`src/rtl/pcie_rx_merge.sv`:
```
// pcie_rx_merge: receive-side merge of two destination streams (D0, D1).
// Each stream lands in a small FIFO. The FIFOs are drained round-robin into
// one registered output stream. Per-destination pause flags go back to the
// sender. A small control FSM (RESET/INIT/IDLE/ACTIVE/ERROR) mirrors the
// transmit side.
// Optional feature: define RX_DEST_CHECK_EN to drop words whose destination
// bit does not match the port they arrive on. Such a drop sets a sticky
// dest_err flag.

// One destination FIFO: pointer based, occupancy counter one bit wider
module pcie_rx_merge_fifo #(
    parameter int DATA_W = 6,
    parameter int DEPTH  = 4,
    parameter int ADDR_W = 2
) (
    input  logic              clk,
    input  logic              reset,
    input  logic              wr_en,
    input  logic [DATA_W-1:0] wr_data,
    input  logic              rd_en,
    output logic [DATA_W-1:0] rd_data,
    output logic [ADDR_W:0]   occ
);
    logic [DATA_W-1:0] mem [DEPTH];
    logic [ADDR_W-1:0] wr_ptr;
    logic [ADDR_W-1:0] rd_ptr;

    // pointers wrap naturally modulo DEPTH; occupancy tracks push/pop balance
    always_ff @(posedge clk or posedge reset) begin
        if (reset) begin
            wr_ptr <= '0;
            rd_ptr <= '0;
            occ    <= '0;
        end else begin
            if (wr_en) wr_ptr <= wr_ptr + 1'b1;
            if (rd_en) rd_ptr <= rd_ptr + 1'b1;
            case ({wr_en, rd_en})
                2'b10:   occ <= occ + 1'b1;
                2'b01:   occ <= occ - 1'b1;
                default: ;
            endcase
        end
    end

    // storage needs no reset: an empty FIFO is never read
    always_ff @(posedge clk) begin
        if (wr_en) mem[wr_ptr] <= wr_data;
    end

    assign rd_data = mem[rd_ptr];
endmodule

module pcie_rx_merge #(
    parameter int DATA_W  = 6,
    parameter int DEPTH   = 4,
    parameter int ADDR_W  = 2,
    parameter int UMB_DEF = 1
) (
    input  logic              clk,
    input  logic              reset,
    input  logic              init,
    input  logic [1:0]        umbral_in,
    input  logic [DATA_W-1:0] data_in0,
    input  logic              push0,
    input  logic [DATA_W-1:0] data_in1,
    input  logic              push1,
    input  logic              pop,
    output logic [DATA_W-1:0] data_out,
    output logic              valid_out,
    output logic              pausa0,
    output logic              pausa1,
    output logic [4:0]        count0,
    output logic [4:0]        count1,
    output logic              idle_out,
    output logic              active_out,
    output logic              error_out,
    output logic              dest_err
);
    localparam int DEST_BIT = 4;
    localparam logic [ADDR_W:0]   FULL_OCC  = (ADDR_W+1)'(DEPTH);
    localparam logic [ADDR_W+1:0] DEPTH_EXT = (ADDR_W+2)'(DEPTH);

    typedef enum logic [2:0] {
        S_RESET, S_INIT, S_IDLE, S_ACTIVE, S_ERROR
    } state_t;

    state_t state, state_nx;

    logic [1:0][DATA_W-1:0] din;
    logic [1:0][DATA_W-1:0] rdata;
    logic [1:0][ADDR_W:0]   occ;
    logic [1:0]             push;
    logic [1:0]             wr_ok;      // push that survives the destination check
    logic [1:0]             full;
    logic [1:0]             nonempty;
    logic [1:0]             rd;
    logic [1:0]             wr;
    logic [1:0]             ovf;
    logic [1:0]             pausa;
    logic [1:0]             umbral;
    logic                   rr_ptr;     // 0: D0 wins a tie, 1: D1 wins
    logic                   pop_en;
    logic                   take;
    logic                   sel;
    logic                   overflow;

    assign din  = {data_in1, data_in0};
    assign push = {push1, push0};

    genvar g;
    generate
        for (g = 0; g < 2; g++) begin : g_dst
`ifdef RX_DEST_CHECK_EN
            assign wr_ok[g] = push[g] && (din[g][DEST_BIT] == 1'(g));
`else
            assign wr_ok[g] = push[g];
`endif
            assign full[g]     = (occ[g] == FULL_OCC);
            assign nonempty[g] = (occ[g] != '0);
            // a full FIFO still accepts a word when it is popped the same cycle
            assign wr[g]       = wr_ok[g] && (!full[g] || rd[g]);
            assign ovf[g]      = wr_ok[g] && full[g] && !rd[g];
            // free <= umbral  <=>  occ + umbral >= DEPTH
            assign pausa[g]    = ({1'b0, occ[g]} + {{ADDR_W{1'b0}}, umbral}) >= DEPTH_EXT;

            pcie_rx_merge_fifo #(
                .DATA_W (DATA_W),
                .DEPTH  (DEPTH),
                .ADDR_W (ADDR_W)
            ) u_fifo (
                .clk     (clk),
                .reset   (reset),
                .wr_en   (wr[g]),
                .wr_data (din[g]),
                .rd_en   (rd[g]),
                .rd_data (rdata[g]),
                .occ     (occ[g])
            );
        end
    endgenerate

    // pops are honoured only while the path is up; a tie goes to the RR pointer
    assign pop_en   = pop && (state == S_IDLE || state == S_ACTIVE);
    assign take     = pop_en && (|nonempty);
    assign sel      = (&nonempty) ? rr_ptr : nonempty[1];
    assign rd[0]    = take && !sel;
    assign rd[1]    = take && sel;
    assign overflow = |ovf;

    assign pausa0     = pausa[0];
    assign pausa1     = pausa[1];
    assign idle_out   = (state == S_IDLE);
    assign active_out = (state == S_ACTIVE);
    assign error_out  = (state == S_ERROR);

    // control state register
    always_ff @(posedge clk or posedge reset) begin
        if (reset) state <= S_RESET;
        else       state <= state_nx;
    end

    // next state: overflow beats init, init beats the IDLE/ACTIVE decisions
    always_comb begin
        state_nx = state;
        case (state)
            S_RESET: state_nx = S_INIT;
            S_ERROR: state_nx = S_ERROR;
            default: begin
                if (overflow)        state_nx = S_ERROR;
                else if (init)       state_nx = S_INIT;
                else if (state == S_INIT)
                    state_nx = S_IDLE;
                else if (state == S_IDLE) begin
                    if (|nonempty) state_nx = S_ACTIVE;
                end else if (!(|nonempty) && !(|wr_ok))
                    state_nx = S_IDLE;
            end
        endcase
    end

    // merged output word, RR pointer and per-destination delivery counters
    always_ff @(posedge clk or posedge reset) begin
        if (reset) begin
            data_out  <= '0;
            valid_out <= 1'b0;
            rr_ptr    <= 1'b0;
            count0    <= '0;
            count1    <= '0;
        end else begin
            valid_out <= take;
            if (take) begin
                data_out <= rdata[sel];
                rr_ptr   <= !sel;
            end
            if (rd[0] && count0 != 5'd31) count0 <= count0 + 5'd1;
            if (rd[1] && count1 != 5'd31) count1 <= count1 + 5'd1;
        end
    end

    // pause threshold, loaded continuously while init is held in INIT
    always_ff @(posedge clk or posedge reset) begin
        if (reset)                       umbral <= 2'(UMB_DEF);
        else if (state == S_INIT && init) umbral <= umbral_in;
    end

`ifdef RX_DEST_CHECK_EN
    // sticky flag for any word rejected by the destination check
    always_ff @(posedge clk or posedge reset) begin
        if (reset)                 dest_err <= 1'b0;
        else if (|(push & ~wr_ok)) dest_err <= 1'b1;
    end
`else
    assign dest_err = 1'b0;
`endif
endmodule

```
`config.mk`:
```
export PLATFORM = ihp-sg13g2
export DESIGN_NAME = pcie_rx_merge
export DESIGN_NICKNAME = d
export VERILOG_FILES = /design/src/rtl/pcie_rx_merge.sv
export SDC_FILE = /design/constraint.sdc
export NUM_CORES = 1
export LEC_CHECK = 0
export BUFFER_PORTS_ARGS = -buffer_cell sg13g2_buf_2
export CORE_ASPECT_RATIO = 1.5
export CORE_MARGIN = 20
export CORE_UTILIZATION = 26
export CTS_CLUSTER_DIAMETER = 200
export DETAILED_ROUTE_END_ITERATION = 10
export PLACE_DENSITY = 0.48
export SYNTH_ARGS = -nofsm -noshare
export SYNTH_HDL_FRONTEND = slang
export SYNTH_HIERARCHICAL = 1
export SYNTH_SLANG_ARGS = --single-unit
```
`constraint.sdc`:
```
create_clock -name clk -period 2.05 [get_ports clk]
set_clock_uncertainty 0.05 [all_clocks]
set_input_delay 0.1025 -clock clk [delete_from_list [all_inputs] [get_ports clk]]
set_output_delay 0.1025 -clock clk [all_outputs]
set_load 0.02 [all_outputs]
```
==> Word level (Yosys, flattened, before mapping) <==
Memories as Yosys holds them, arrays and structs flattened.
Cells that the tools add are included.
{ "word_totals": {"reg_bits": 37, "latchBits": 0, "ramBits": 48, "romBits": 0, "out_inout_bits": 23, "elab_cells": 94, "mem_count": 2} }
{ "memory_table": {"columns": ["memory", "depth", "word_bits", "read_ports", "rd_ports_with_merged_regs", "write_ports", "line_no", "text"], "rows": [
  ["g_dst[0].u_fifo.mem", 4, 6, 1, 0, 1, "24", "logic [DATA_W-1:0] mem [DEPTH];"],
  ["g_dst[1].u_fifo.mem", 4, 6, 1, 0, 1, "24", null]
]} }
{ "op_classes": {"n_addsub": 12, "n_mul": 0, "div_mod_pow": 0, "order_cmp": 3, "n_eq_ne": 13, "n_shift": 0, "n_mux": 16, "bitwise": 0, "reduce_logical": 35} }
{ "ops": {"columns": ["cell", "count"], "rows": [
  ["3-bit 2-to-1 mux", 6],
  ["3-bit case mux with 2 select lines", 3],
  ["1-bit logical AND", 14],
  ["6-bit 2-to-1 mux", 2],
  ["5-bit by 1-bit adder with 5-bit output, second input constant", 2],
  ["5-bit inequality test, second input constant", 2],
  ["3-bit equality test, second input constant", 3],
  ["2-bit by 1-bit adder with 2-bit output, second input constant", 4],
  ["3-bit by 2-bit adder with 4-bit output", 2],
  ["4-bit by 3-bit greater-or-equal comparator with 1-bit output, second input constant", 2],
  ["1-bit zero test", 7],
  ["7-bit by 2-bit inequality test with 1-bit output, second input constant", 1],
  ["7-bit nonzero test", 1],
  ["3-bit by 1-bit adder with 3-bit output, second input constant", 2],
  ["3-bit by 2-bit equality test with 1-bit output, second input constant", 2],
  ["3-bit nonzero test", 2],
  ["2-bit OR reduction", 3],
  ["3-bit by 1-bit subtractor with 3-bit output, second input constant", 2],
  ["1-bit 2-to-1 mux", 5],
  ["2-bit by 1-bit equality test with 1-bit output, second input constant", 2],
  ["2-bit equality test, second input constant", 2],
  ["2-bit AND reduction", 2],
  ["2-bit nonzero test", 2],
  ["3-bit by 1-bit equality test with 1-bit output, second input constant", 1],
  ["3 further kinds", 5]
]} }

==> Logic depth before layout (Yosys ltp) <==
Gate-level depths: netlist (run 1).
{ "depth": {"depth_word": 10, "depth_mapped": 9} }

==> Cells and area by module <==
Netlist (run 1), hierarchy kept.
{ "modules_own_cells": {"columns": ["module", "n_inst", "cells_per_inst", "area_per_inst_um2", "seq_area_each_um2"], "rows": [
  ["pcie_rx_merge_fifo", 2, 89, 2529.2, 1518.7],
  ["pcie_rx_merge", 1, 130, 2140.8, 1126.7]
]} }

==> Worst setup path after synthesis (run 1) <==
No wires, ideal clock.
{ "synth_path": {"path_type": "reg2reg", "from": "reg g_dst[0].u_fifo.occ[1]", "to": "mem g_dst[1].u_fifo.mem[0][0]", "setup_time_ns": 0.122, "arrival_time_ns": 1.417, "required_time_ns": 1.878, "setup_slack_ns": 0.462, "path_stages_with_launch": 10, "period_less_slack_ns": 1.588, "path_cell_list": "dfrbpq_1 -> or3_1 -> a221oi_1 -> buf_2 -> o21ai_1 -> inv_1 -> buf_16 -> inv_4 -> nor3_2 -> mux2_1"} }
{ "synth_via": {"elab_chain_len": 8, "word_cells_on_any_way": 10, "cone_classes": "3 x mux; 7 x reduce/logical"} }
{ "synth_rtl": {"columns": ["element", "line_no", "text"], "rows": [
  ["start, declared", "22", "output logic [ADDR_W:0] occ"],
  ["start signal, assigned", "38", "2'b10: occ <= occ + 1'b1;"],
  ["start signal, assigned", "39", "2'b01: occ <= occ - 1'b1;"],
  ["3-bit nonzero test *", "119", "assign nonempty[g] = (occ[g] != '0);"],
  ["2-bit AND reduction or 2-bit OR reduction (tied branches)", "145, 144", null],
  ["1-bit 2-to-1 mux or 1-bit logical AND (tied branches)", "145, 144", null],
  ["1-bit logical AND *", "147", "assign rd[1] = take && sel;"],
  ["named net rd[1]", "96", "logic [1:0] rd;"],
  ["1-bit logical OR *", "121", "assign wr[g] = wr_ok[g] && (!full[g] || rd[g]);"],
  ["1-bit logical AND *", "121", null],
  ["named net wr[1]", "97", "logic [1:0] wr;"],
  ["1-bit 2-to-1 mux *", "47", "if (wr_en) mem[wr_ptr] <= wr_data;"],
  ["1-bit 2-to-1 mux (not written as such) *", "47", null],
  ["end, declared", "24", null]
]} }
Mark *: on every way through the listed nets, which the timed path passes. The rest lies on a longest branch.

==> Worst setup path after layout (run 1) <==
{ "layout_path": {"from": "reg state[2]", "to": "mem g_dst[0].u_fifo.mem[3][2]"} }
{ "layout_via": {"elab_chain_len": 9, "word_cells_on_any_way": 10, "cone_classes": "2 x eq/ne; 2 x mux; 6 x reduce/logical"} }
{ "layout_rtl": {"columns": ["element", "line_no", "text"], "rows": [
  ["start, declared", "87", "state_t state, state_nx;"],
  ["start signal, assigned", "159", "else state <= state_nx;"],
  ["3-bit by 2-bit equality test with 1-bit output", "143", "assign pop_en = pop && (state == S_IDLE || state == S_ACTIVE);"],
  ["1-bit logical OR *", "143", null],
  ["1-bit logical AND *", "143", null],
  ["1-bit logical AND *", "144", "assign take = pop_en && (|nonempty);"],
  ["1-bit logical AND *", "146", "assign rd[0] = take && !sel;"],
  ["1-bit logical OR *", "121", null],
  ["1-bit logical AND *", "121", null],
  ["named net wr[0]", "97", null],
  ["1-bit 2-to-1 mux *", "47", null],
  ["1-bit 2-to-1 mux (not written as such) *", "47", null],
  ["end, declared", "24", null]
]} }
Marks and branches as above.

==> results of run 1 <==
area by class of cell:
type,instances,area [um2]
Tie cell,49,356
Inverter,21,125
Multi-Input combinational cell,186,2700
Fill cell,1735,18200
Clock inverter,11,59.9
Timing Repair Buffer,69,720
Sequential cell,85,4160
Clock buffer,17,749
timing repair:
action | 4_1_cts | 5_1_grt
hold endpoints to repair | 52 | 0
endpoints found under the setup margin | 0 | 0
hold buffers | 16 | 0
sequential cells by signal, indices dropped and copies added, names as in the netlist:
register and flops:
g_dst.u_fifo/rd_ptr 4, g_dst.u_fifo/wr_ptr 4, count0 5, rr_ptr 1, g_dst.u_fifo/mem 48, valid_out 1, data_out 6, g_dst.u_fifo/occ 6
umbral 2, state 3, count1 5
cell usage in the layout, fill, tap and decap left out, types with 3 or more instances in the layout:
| master | Yosys | layout |
|---|---|---|
| and3_1 | 4 | 4 |
| inv_1 | 19 | 30 |
| a21o_1 | 5 | 5 |
| o21ai_1 | 14 | 14 |
| nor2_1 | 10 | 10 |
| and2_1 | 6 | 6 |
| nor2b_1 | 7 | 7 |
| buf_1 | 3 | 12 |
| a22oi_1 | 8 | 8 |
| nand3b_1 | 3 | 3 |
| nor3_1 | 4 | 4 |
| buf_16 | 2 | 16 |
| mux4_1 | 12 | 12 |
| dlygate4sd3_1 | 0 | 16 |
| nand2b_1 | 3 | 3 |
| buf_2 | 8 | 41 |
| nand2_1 | 12 | 12 |
| a21oi_1 | 9 | 9 |
| tiehi | 2 | 48 |
| xnor2_1 | 10 | 10 |
| xor2_1 | 6 | 6 |
| dfrbpq_1 | 85 | 85 |
| mux2_1 | 57 | 57 |
cells in the mapped netlist (all sizes together):
library cell | number | area, um2
a21o | 5 | 63.5
tielo | 1 | 7.26
nor3 | 6 | 68.9
buf | 13 | 185
or2 | 1 | 9.07
a21oi | 9 | 81.6
tiehi | 2 | 14.5
xor2 | 6 | 87.1
xnor2 | 10 | 145
nand2 | 12 | 87.1
mux4 | 12 | 457
nor2b | 7 | 63.5
nor2 | 12 | 94.3
nand3b | 3 | 38.1
or3 | 2 | 25.4
o21ai | 14 | 127
dfrbpq | 85 | 4160
a221oi | 2 | 29.0
nor4 | 2 | 21.8
nand2b | 3 | 27.2
and3 | 4 | 50.8
nand3 | 2 | 18.1
mux2 | 57 | 1030
a22oi | 8 | 86.8
inv | 21 | 125
and2 | 7 | 65.3
nand4 | 2 | 21.8
per-stage QoR:
step           power [W]  area, um2
2_1_floorplan    0.00503       7530
3_3_place_gp     0.00549       7810
3_5_place_dp     0.00552       7810
4_1_cts          0.00731       8880
5_1_grt          0.00757       8880
6_report         0.00721       8880
where the power goes:
group / total, W / internal, W / switching (W)
sequential: 0.00383 / 0.00336 / 0.000465
clock: 0.00172 / 0.00118 / 0.000540
combinational: 0.00166 / 0.00100 / 0.000659
final timing paths:
kind / startpoint / to / cells after the start
min in group clk: push0 / state[2] / 4
max in group asynchronous: reset / state[0] / 4
hold reg to reg: data_out[5] / data_out[5] / 2
setup reg to reg: state[2] / g_dst[0].u_fifo/mem[3][2] / 6
setup / recovery: state[2] / g_dst[0].u_fifo/mem[3][2] / 6
hold / removal: reset / data_out[4] / 2
cell families (layout without fill, tap and decap cells):
logic type,after synthesis,in the layout,share of synthesized area (%)
buf+inv,34,118,4.31
flops,85,85,57.8
other cells,3,49,0.302
mux,69,69,20.7
compound gates,38,38,5.39
simple gates,63,63,8.22
xor+xnor,16,16,3.23
per-layer routing:
layer / up-vias / global-route usage, % / share of wire (%)
Metal1: 1368 / - / -
Metal2: 1134 / 10.9 / 57
Metal3: 12 / 6.07 / 42
Metal4: 0 / 0 / 0.97
Metal5: - / 0 / 0
worst max-delay path, cell delays in order, from the launching register on:
cell and delay (ns):
dfrbpq_1 0.22, nand3b_1 0.19, a21oi_1 0.14, nor4_1 0.09, nor2b_1 0.27, nand3_1 0.44, mux2_1 0.22
==> impl_metrics.env, run 1 <==
export IMPL_grt_pass1_vias=2755
export IMPL_clk_latency_ns=0.29
export IMPL_cts_setup_buffers=0
export IMPL_cellPowerDensity_mw_per_mm2=813
export IMPL_grt_max_degree=17
export IMPL_wl_per_cell_um=28.1
export IMPL_end_kind="flop"
export IMPL_yosys_register_bits=85
export IMPL_worst_pin_slew_ns=0.395
export IMPL_dpl_hpwl_um=9250
export IMPL_syn2layout_area_growth_pct=23.3
export IMPL_period_share_pct=84.0
export IMPL_drc=0
export IMPL_syn_area_per_cell_um2=23.4
export IMPL_drive_gt1_share_pct=14.8
export IMPL_core_mm2=0.0271
export IMPL_routed_wl_metal4_um=119
export IMPL_cap_violations=0
export IMPL_whs_ns=0.0731
export IMPL_rows=53
export IMPL_slew_viol_final=0
export IMPL_overflow=0
export IMPL_port_buffers=41
export IMPL_grt_use_total_pct=4.09
export IMPL_final_cells=438
export IMPL_grt_antenna_before_repair=0
export IMPL_fmax_mhz=581
export IMPL_hold_path_class="in -> async"
export IMPL_cts_resized=0
export IMPL_rsz0062_at_grt="no"
export IMPL_final_util_pct=32.7
export IMPL_nWellTaps=0
export IMPL_cp_required_ns=2.18
export IMPL_critPathMaxFanout=7
export IMPL_drt_initial_drc_count=82
export IMPL_wl_metal3_um=5160
export IMPL_vdd_ir_drop_max_mv=5.05
export IMPL_reg2reg_slack_ns=0.33
export IMPL_clk_path_buf_depth=2
export IMPL_start_util_pct=26.5
export IMPL_cts_buffers=17
export IMPL_startpoint_type="flop"
export IMPL_wl_metal2_um=7040
export IMPL_yosysUniqueCellTypes=33
export IMPL_dieArea_mm2=0.0429
export IMPL_violations="fanout limit"
export IMPL_finalWirelength_um=12300
export IMPL_ys_warn_count=5
export IMPL_synthesis_area_mm2=0.00720
export IMPL_vias=2514
export IMPL_die_w_um=176
export IMPL_arrival_ns=1.85
export IMPL_relSlewSlack_pct=84.2
export IMPL_finalNetCount=449
export IMPL_syn_inst=308
export IMPL_run_status="finished, violations left"
export IMPL_viasPerCell=5.74
export IMPL_gp_routability_congestion=0.489
export IMPL_fp_dieH_um=244
export IMPL_ant_nets=0
export IMPL_final_hold_viol_count=0
export IMPL_final_setup_worst_slack_ns=0.329
export IMPL_p_leak_nw=1200
export IMPL_io_pins=43
export IMPL_finalSetupViolations=0
export IMPL_ctsRootBufferMaster="buf_8"
export IMPL_cts_sinks=85
export IMPL_path_clk_slew_ns=0.03
export IMPL_yosysSeqAreaShare_pct=57.8
export IMPL_min_period_ns=1.72
export IMPL_diodes=0
export IMPL_fanout_violations=1
export IMPL_setup_tns_ns=0
export IMPL_dr_pass1_iters=4
export IMPL_placed_cells=394
export IMPL_grt_pass1_wl_um=18800
export IMPL_htreeDepth=4
export IMPL_path_class="reg -> reg"
export IMPL_cts_tree="done"
export IMPL_pre_cts_slack_ns=0.311
Power figures use the tool's default switching activity.
==> run 2, diff against run 1 <==
--- a/config.mk
+++ b/config.mk
@@ -5,6 +5,7 @@
 export SDC_FILE = /design/constraint.sdc
 export NUM_CORES = 1
 export LEC_CHECK = 0
+export ABC_AREA = 1
 export BUFFER_PORTS_ARGS = -buffer_cell sg13g2_buf_2
 export CORE_ASPECT_RATIO = 1.5
 export CORE_MARGIN = 20
==> constraint.sdc (replaced) <==
create_clock -name clk -period 1.7 [get_ports clk]
set_clock_uncertainty 0.05 [all_clocks]
set_input_delay 0.085 -clock clk [delete_from_list [all_inputs] [get_ports clk]]
set_output_delay 0.085 -clock clk [all_outputs]
set_load 0.02 [all_outputs]
==> impl_metrics.env, run 2 <==
export IMPL_p_leak_nw=1220
export IMPL_yosys_register_bits=85
export IMPL_setup_tns_ns=0
export IMPL_finalNetCount=631
export IMPL_clk_path_buf_depth=2
export IMPL_placed_cells=569
export IMPL_htreeDepth=4
export IMPL_diodes=0
export IMPL_rsz0062_at_grt="no"
export IMPL_dpl_hpwl_um=11000
export IMPL_die_w_um=178
export IMPL_fp_dieH_um=247
export IMPL_dieArea_mm2=0.0441
export IMPL_gp_routability_congestion=0.477
export IMPL_cellPowerDensity_mw_per_mm2=839
export IMPL_startpoint_type="flop"
export IMPL_wl_metal3_um=5570
export IMPL_viasPerCell=5.42
export IMPL_regMostFlops="g_dst.u_fifo/mem"
export IMPL_wl_metal2_um=8230
export IMPL_whs_ns=0.00842
export IMPL_critPathMaxFanout=8
export IMPL_grt_max_degree=17
export IMPL_yosysSeqAreaShare_pct=55.9
export IMPL_hold_path_class="in -> reg"
export IMPL_ys_top_cells_by_area="dfrbpq_1 56%, nand2_1 13%, o21ai_1 7.4%"
export IMPL_cts_tree="done"
export IMPL_largest_reg_flops=48
export IMPL_path_clk_slew_ns=0.03
export IMPL_violations="fanout limit"
export IMPL_nWellTaps=0
export IMPL_cap_violations=0
export IMPL_fill_cells=1893
export IMPL_fanout_violations=1
export IMPL_finalSetupViolations=0
export IMPL_grt_pass1_wl_um=21800
export IMPL_io_pins=43
export IMPL_mostFrequentLayoutCells="130 x nand2_1, 85 x dfrbpq_1, 64 x inv_1, 61 x o21ai_1, 48 x tiehi"
export IMPL_relSlewSlack_pct=88.5
export IMPL_start_util_pct=26.5
export IMPL_cts_sinks=85
export IMPL_worst_pin_slew_ns=0.289
export IMPL_vias=3358
export IMPL_routed_wl_metal4_um=133
export IMPL_grt_antenna_before_repair=0
export IMPL_reg_top3="g_dst.u_fifo/mem (48), data_out (6), g_dst.u_fifo/occ (6)"
export IMPL_grt_use_total_pct=4.43
export IMPL_wl_per_cell_um=22.5
export IMPL_yosysUniqueCellTypes=28
export IMPL_min_period_ns=1.52
export IMPL_synthesis_area_mm2=0.00745
export IMPL_synth_ff_type="dfrbpq_1"
export IMPL_rows=54
export IMPL_run_status="finished, violations left"
export IMPL_syn2layout_area_growth_pct=24.5
export IMPL_period_share_pct=89.4
export IMPL_finalWirelength_um=13900
export IMPL_cp_required_ns=1.81
export IMPL_clk_latency_ns=0.30
export IMPL_core_mm2=0.0281
export IMPL_netlist_top_cells_count="130 x nand2_1, 85 x dfrbpq_1, 61 x o21ai_1"
export IMPL_ctsRootBufferMaster="buf_8"
export IMPL_final_common_cell="nand2_1"
export IMPL_arrival_ns=1.63
export IMPL_cts_buffers=17
export IMPL_drc=0
export IMPL_slew_viol_final=0
export IMPL_drt_initial_drc_count=174
export IMPL_syn_area_per_cell_um2=15.8
export IMPL_dr_pass1_iters=4
export IMPL_final_hold_viol_count=0
export IMPL_synth_top_area_share_pct=55.9
export IMPL_port_buffers=41
export IMPL_ys_warn_count=5
export IMPL_final_cells=620
export IMPL_fmax_mhz=658
export IMPL_grt_pass1_vias=3427
export IMPL_end_kind="flop"
export IMPL_drive_gt1_share_pct=12.7
export IMPL_yosysMostFrequentCell="nand2_1"
export IMPL_overflow=0
export IMPL_yosys_area_top_type="dfrbpq_1"
export IMPL_path_class="reg -> reg"
export IMPL_vdd_ir_drop_max_mv=11.7
export IMPL_ant_nets=0
export IMPL_syn_inst=472
==> run 2: cell types whose count changed after synthesis, moves of 5 or more <==
cell     delta
mux2_1     -56
mux4_1     -12
a21o_1      -5
o21ai_1    +47
buf_4       +8
and2_1      -5
inv_1      +34
a21oi_1    +23
buf_2       -7
nand2_1   +118
nand3_1    +21
==> run 2: per-layer routing <==
| layer | track usage [%] | vias up | part of all wire [%] |
|---|---|---|---|
| Metal4 | 0 | 0 | 0.95 |
| Metal2 | 12.0 | 1491 | 59 |
| Metal3 | 6.34 | 29 | 40 |
| Metal5 | 0 | - | 0 |
| Metal1 | - | 1838 | - |
==> run 2: cells by family (layout without fill, tap and decap cells) <==
group,count (synthesis),count (layout),synth area share [%]
xor gates and xnor gates,14,14,2.73
and+or+nand+nor,193,193,20.8
DFF,85,85,55.9
muxes,1,1,0.243
other,3,49,0.292
AOI/OAI and AO/OA,105,105,13.1
buffers and inverters,71,173,6.96
==> run 2: path summary, 6_finish.rpt <==
path | startpoint | to | depth (start not counted) | slack, ns
min reg2reg | count0[0] | count0[0] | 1 | 0.24
min | data_in0[3] | g_dst[0].u_fifo/mem[0][3] | 3 | 0.008
max in group asynchronous | reset | count0[2] | 3 | 1.20
max | g_dst[0].u_fifo/occ[1] | g_dst[1].u_fifo/mem[2][2] | 9 | 0.18
min in group asynchronous | reset | state[1] | 2 | 0.10
max reg2reg | g_dst[0].u_fifo/occ[1] | g_dst[1].u_fifo/mem[2][2] | 9 | 0.18
==> run 2: report_power, final <==
group	switching, W	internal (W)
logic	0.000903	0.000637
registers	0.000374	0.00378
clock network	0.000664	0.00143
==> run 2: layout make-up <==
cell class                 count  area (um2)  area share, %
sequential                    85        4160           44.9
multi-input combinational    313        2750           29.6
timing repair buffer          90         889           9.58
clock buffer                  17         749           8.08
tie                           49         356           3.83
inverter                      55         310           3.34
clock inverter                11        59.9          0.645
==> run 2: critical path, stage by stage (launching register included) <==
cell      delay [ns]
dfrbpq_1        0.23
nor2_2          0.08
nand2_1         0.07
nand2_1         0.05
nand3_1         0.11
a21oi_1         0.27
nand3_1         0.13
buf_2           0.13
buf_1           0.15
o21ai_1         0.11
==> run 2: repair_timing <==
item,in CTS,in global routing
hold endpoints to repair,30,0
gates resized for setup,0,1
setup buffers,0,9
hold buffers,14,0
setup endpoints to repair,0,19
==> run 2: per-stage QoR <==
stage	worst slack, ns	instance area, um2	total power (W)	utilization [%]
6_report	0.181	9280	0.00779	33.0
2_1_floorplan	0.251	7790	0.00519	-
5_1_grt	0.0155	9280	0.00821	33.0
4_1_cts	0.0450	9200	0.00784	32.7
3_3_place_gp	0.121	8160	0.00564	29.0
3_5_place_dp	0.0850	8160	0.00568	29.0
==> run 3, diff against run 2 <==
--- a/config.mk
+++ b/config.mk
@@ -13,6 +13,7 @@
 export CTS_CLUSTER_DIAMETER = 200
 export DETAILED_ROUTE_END_ITERATION = 10
 export PLACE_DENSITY = 0.48
+export REMOVE_ABC_BUFFERS = 1
 export SYNTH_ARGS = -nofsm -noshare
 export SYNTH_HDL_FRONTEND = slang
 export SYNTH_HIERARCHICAL = 1
==> impl_metrics.env, run 3 (synthesized netlist as in run 2, its figures left out) <==
export IMPL_run_status="finished, violations left"
export IMPL_violations="fanout limit"
export IMPL_vdd_ir_drop_max_mv=14.1
export IMPL_drive_gt1_share_pct=12.4
export IMPL_arrival_ns=1.66
export IMPL_final_setup_worst_slack_ns=0.155
export IMPL_cellPowerDensity_mw_per_mm2=842
export IMPL_grt_use_total_pct=4.39
export IMPL_end_kind="flop"
export IMPL_min_period_ns=1.55
export IMPL_clk_latency_ns=0.30
export IMPL_viasPerCell=5.54
export IMPL_gr_usage_metal3_pct=5.96
export IMPL_dpl_hpwl_um=10900
export IMPL_grt_metal4_usage_pct=0
export IMPL_grt_pass1_wl_um=22000
export IMPL_p_total_w=0.00773
export IMPL_grt_max_degree=17
export IMPL_wl_per_cell_um=22.5
export IMPL_regMostFlops="g_dst.u_fifo/mem"
export IMPL_clk_path_buf_depth=2
export IMPL_dr_pass1_iters=4
export IMPL_grt_util_metal2_pct=12.3
export IMPL_p_leak_nw=1220
export IMPL_drc=0
export IMPL_period_share_pct=90.9
export IMPL_largest_reg_flops=48
export IMPL_fmax_mhz=647
export IMPL_relSlewSlack_pct=88.8
export IMPL_reg_top3="g_dst.u_fifo/mem (48), data_out (6), g_dst.u_fifo/occ (6)"
export IMPL_hold_path_class="in -> reg"
export IMPL_cts_tree="done"
export IMPL_path_class="reg -> reg"
export IMPL_port_buffers=41
export IMPL_finalNetCount=625
export IMPL_fp_dieH_um=247
export IMPL_diodes=0
export IMPL_final_common_cell="nand2_1"
export IMPL_nWellTaps=0
export IMPL_dieArea_mm2=0.0441
export IMPL_wl_metal3_um=5310
export IMPL_overflow=0
export IMPL_routed_wl_metal4_um=307
export IMPL_grt_busiest_layer="Metal2"
export IMPL_grt_pass1_vias=3488
export IMPL_worst_pin_slew_ns=0.281
export IMPL_path_clk_slew_ns=0.03
export IMPL_cp_required_ns=1.81
export IMPL_syn2layout_area_growth_pct=23.1
export IMPL_final_hold_viol_count=0
export IMPL_critPathMaxFanout=6
export IMPL_finalSetupViolations=0
export IMPL_die_w_um=178
export IMPL_cts_buffers=17
export IMPL_htreeDepth=4
export IMPL_ctsRootBufferMaster="buf_8"
export IMPL_slew_viol_final=0
export IMPL_ant_nets=0
export IMPL_fanout_violations=1
export IMPL_pre_cts_slack_ns=0.0654
export IMPL_rows=54
export IMPL_vias=3400
export IMPL_gp_routability_congestion=0.470
export IMPL_grt_antenna_before_repair=0
export IMPL_setup_tns_ns=0
export IMPL_cts_sinks=85
export IMPL_mostFrequentLayoutCells="130 x nand2_1, 85 x dfrbpq_1, 64 x inv_1, 61 x o21ai_1, 48 x tiehi"
export IMPL_drt_initial_drc_count=142
export IMPL_core_mm2=0.0281
export IMPL_start_util_pct=26.5
export IMPL_finalWirelength_um=13800
export IMPL_startpoint_type="flop"
export IMPL_cap_violations=0
export IMPL_io_pins=43
export IMPL_wl_metal2_um=8180
export IMPL_rsz0062_at_grt="no"
-- run 3: report_power, final --
| group | total [W] | internal, W | switching, W |
|---|---|---|---|
| sequential | 0.00415 | 0.00378 | 0.000365 |
| clock | 0.00208 | 0.00143 | 0.000654 |
| combinational | 0.00150 | 0.000602 | 0.000899 |
| total | 0.00773 | 0.00581 | 0.00192 |
-- run 3: cell type report --
cell class | instances | area [um2]
Clock buffer | 17 | 749
Timing Repair Buffer | 84 | 782
Multi-Input combinational cell | 313 | 2750
Fill cell | 1895 | 18900
Clock inverter | 11 | 59.9
Tie cell | 49 | 356
Inverter | 55 | 310
Sequential cell | 85 | 4160
-- run 3: stage by stage --
stage	instances	hold WS, ns	area (um2)	util (%)
3_5_place_dp	573	0.181	8170	29.1
5_1_grt	614	0.000984	9180	32.6
2_1_floorplan	502	0.117	7580	-
6_report	614	0.00658	9180	32.6
4_1_cts	611	0.00154	9140	32.5
3_3_place_gp	573	0.181	8170	29.1
-- run 3: what timing repair did --
| item | CTS | global route |
|---|---|---|
| setup endpoints to repair | 0 | 8 |
| setup buffers | 0 | 3 |
| resized for setup | 0 | 2 |
| hold buffers | 10 | 0 |
| endpoints found under the hold margin | 30 | 0 |
-- run 3: worst paths after layout --
path | start | endpoint | slack [ns] | cells after the start
max | state[1] | g_dst[0].u_fifo/mem[2][2] | 0.15 | 9
min | data_in0[2] | g_dst[0].u_fifo/mem[1][2] | 0.007 | 3
max reg2reg | state[1] | g_dst[0].u_fifo/mem[2][2] | 0.15 | 9
min reg2reg | g_dst[1].u_fifo/mem[1][3] | g_dst[1].u_fifo/mem[1][3] | 0.24 | 2
max in group asynchronous | reset | count0[2] | 1.19 | 3
min in group asynchronous | reset | state[0] | 0.10 | 2
-- run 3: critical path: stages, from the launching register on --
cell      delay, ns
dfrbpq_1       0.22
inv_4          0.05
nor3_2         0.12
nand2_2        0.08
nor2_2         0.12
nor2_1         0.06
nor2_1         0.14
nand3_1        0.30
buf_2          0.18
o21ai_1        0.09
-- run 3: metal layers --
layer	vias up	part of all wire (%)
Metal5	-	0
Metal4	0	2.2
Metal3	64	38
Metal2	1513	59
Metal1	1823	-
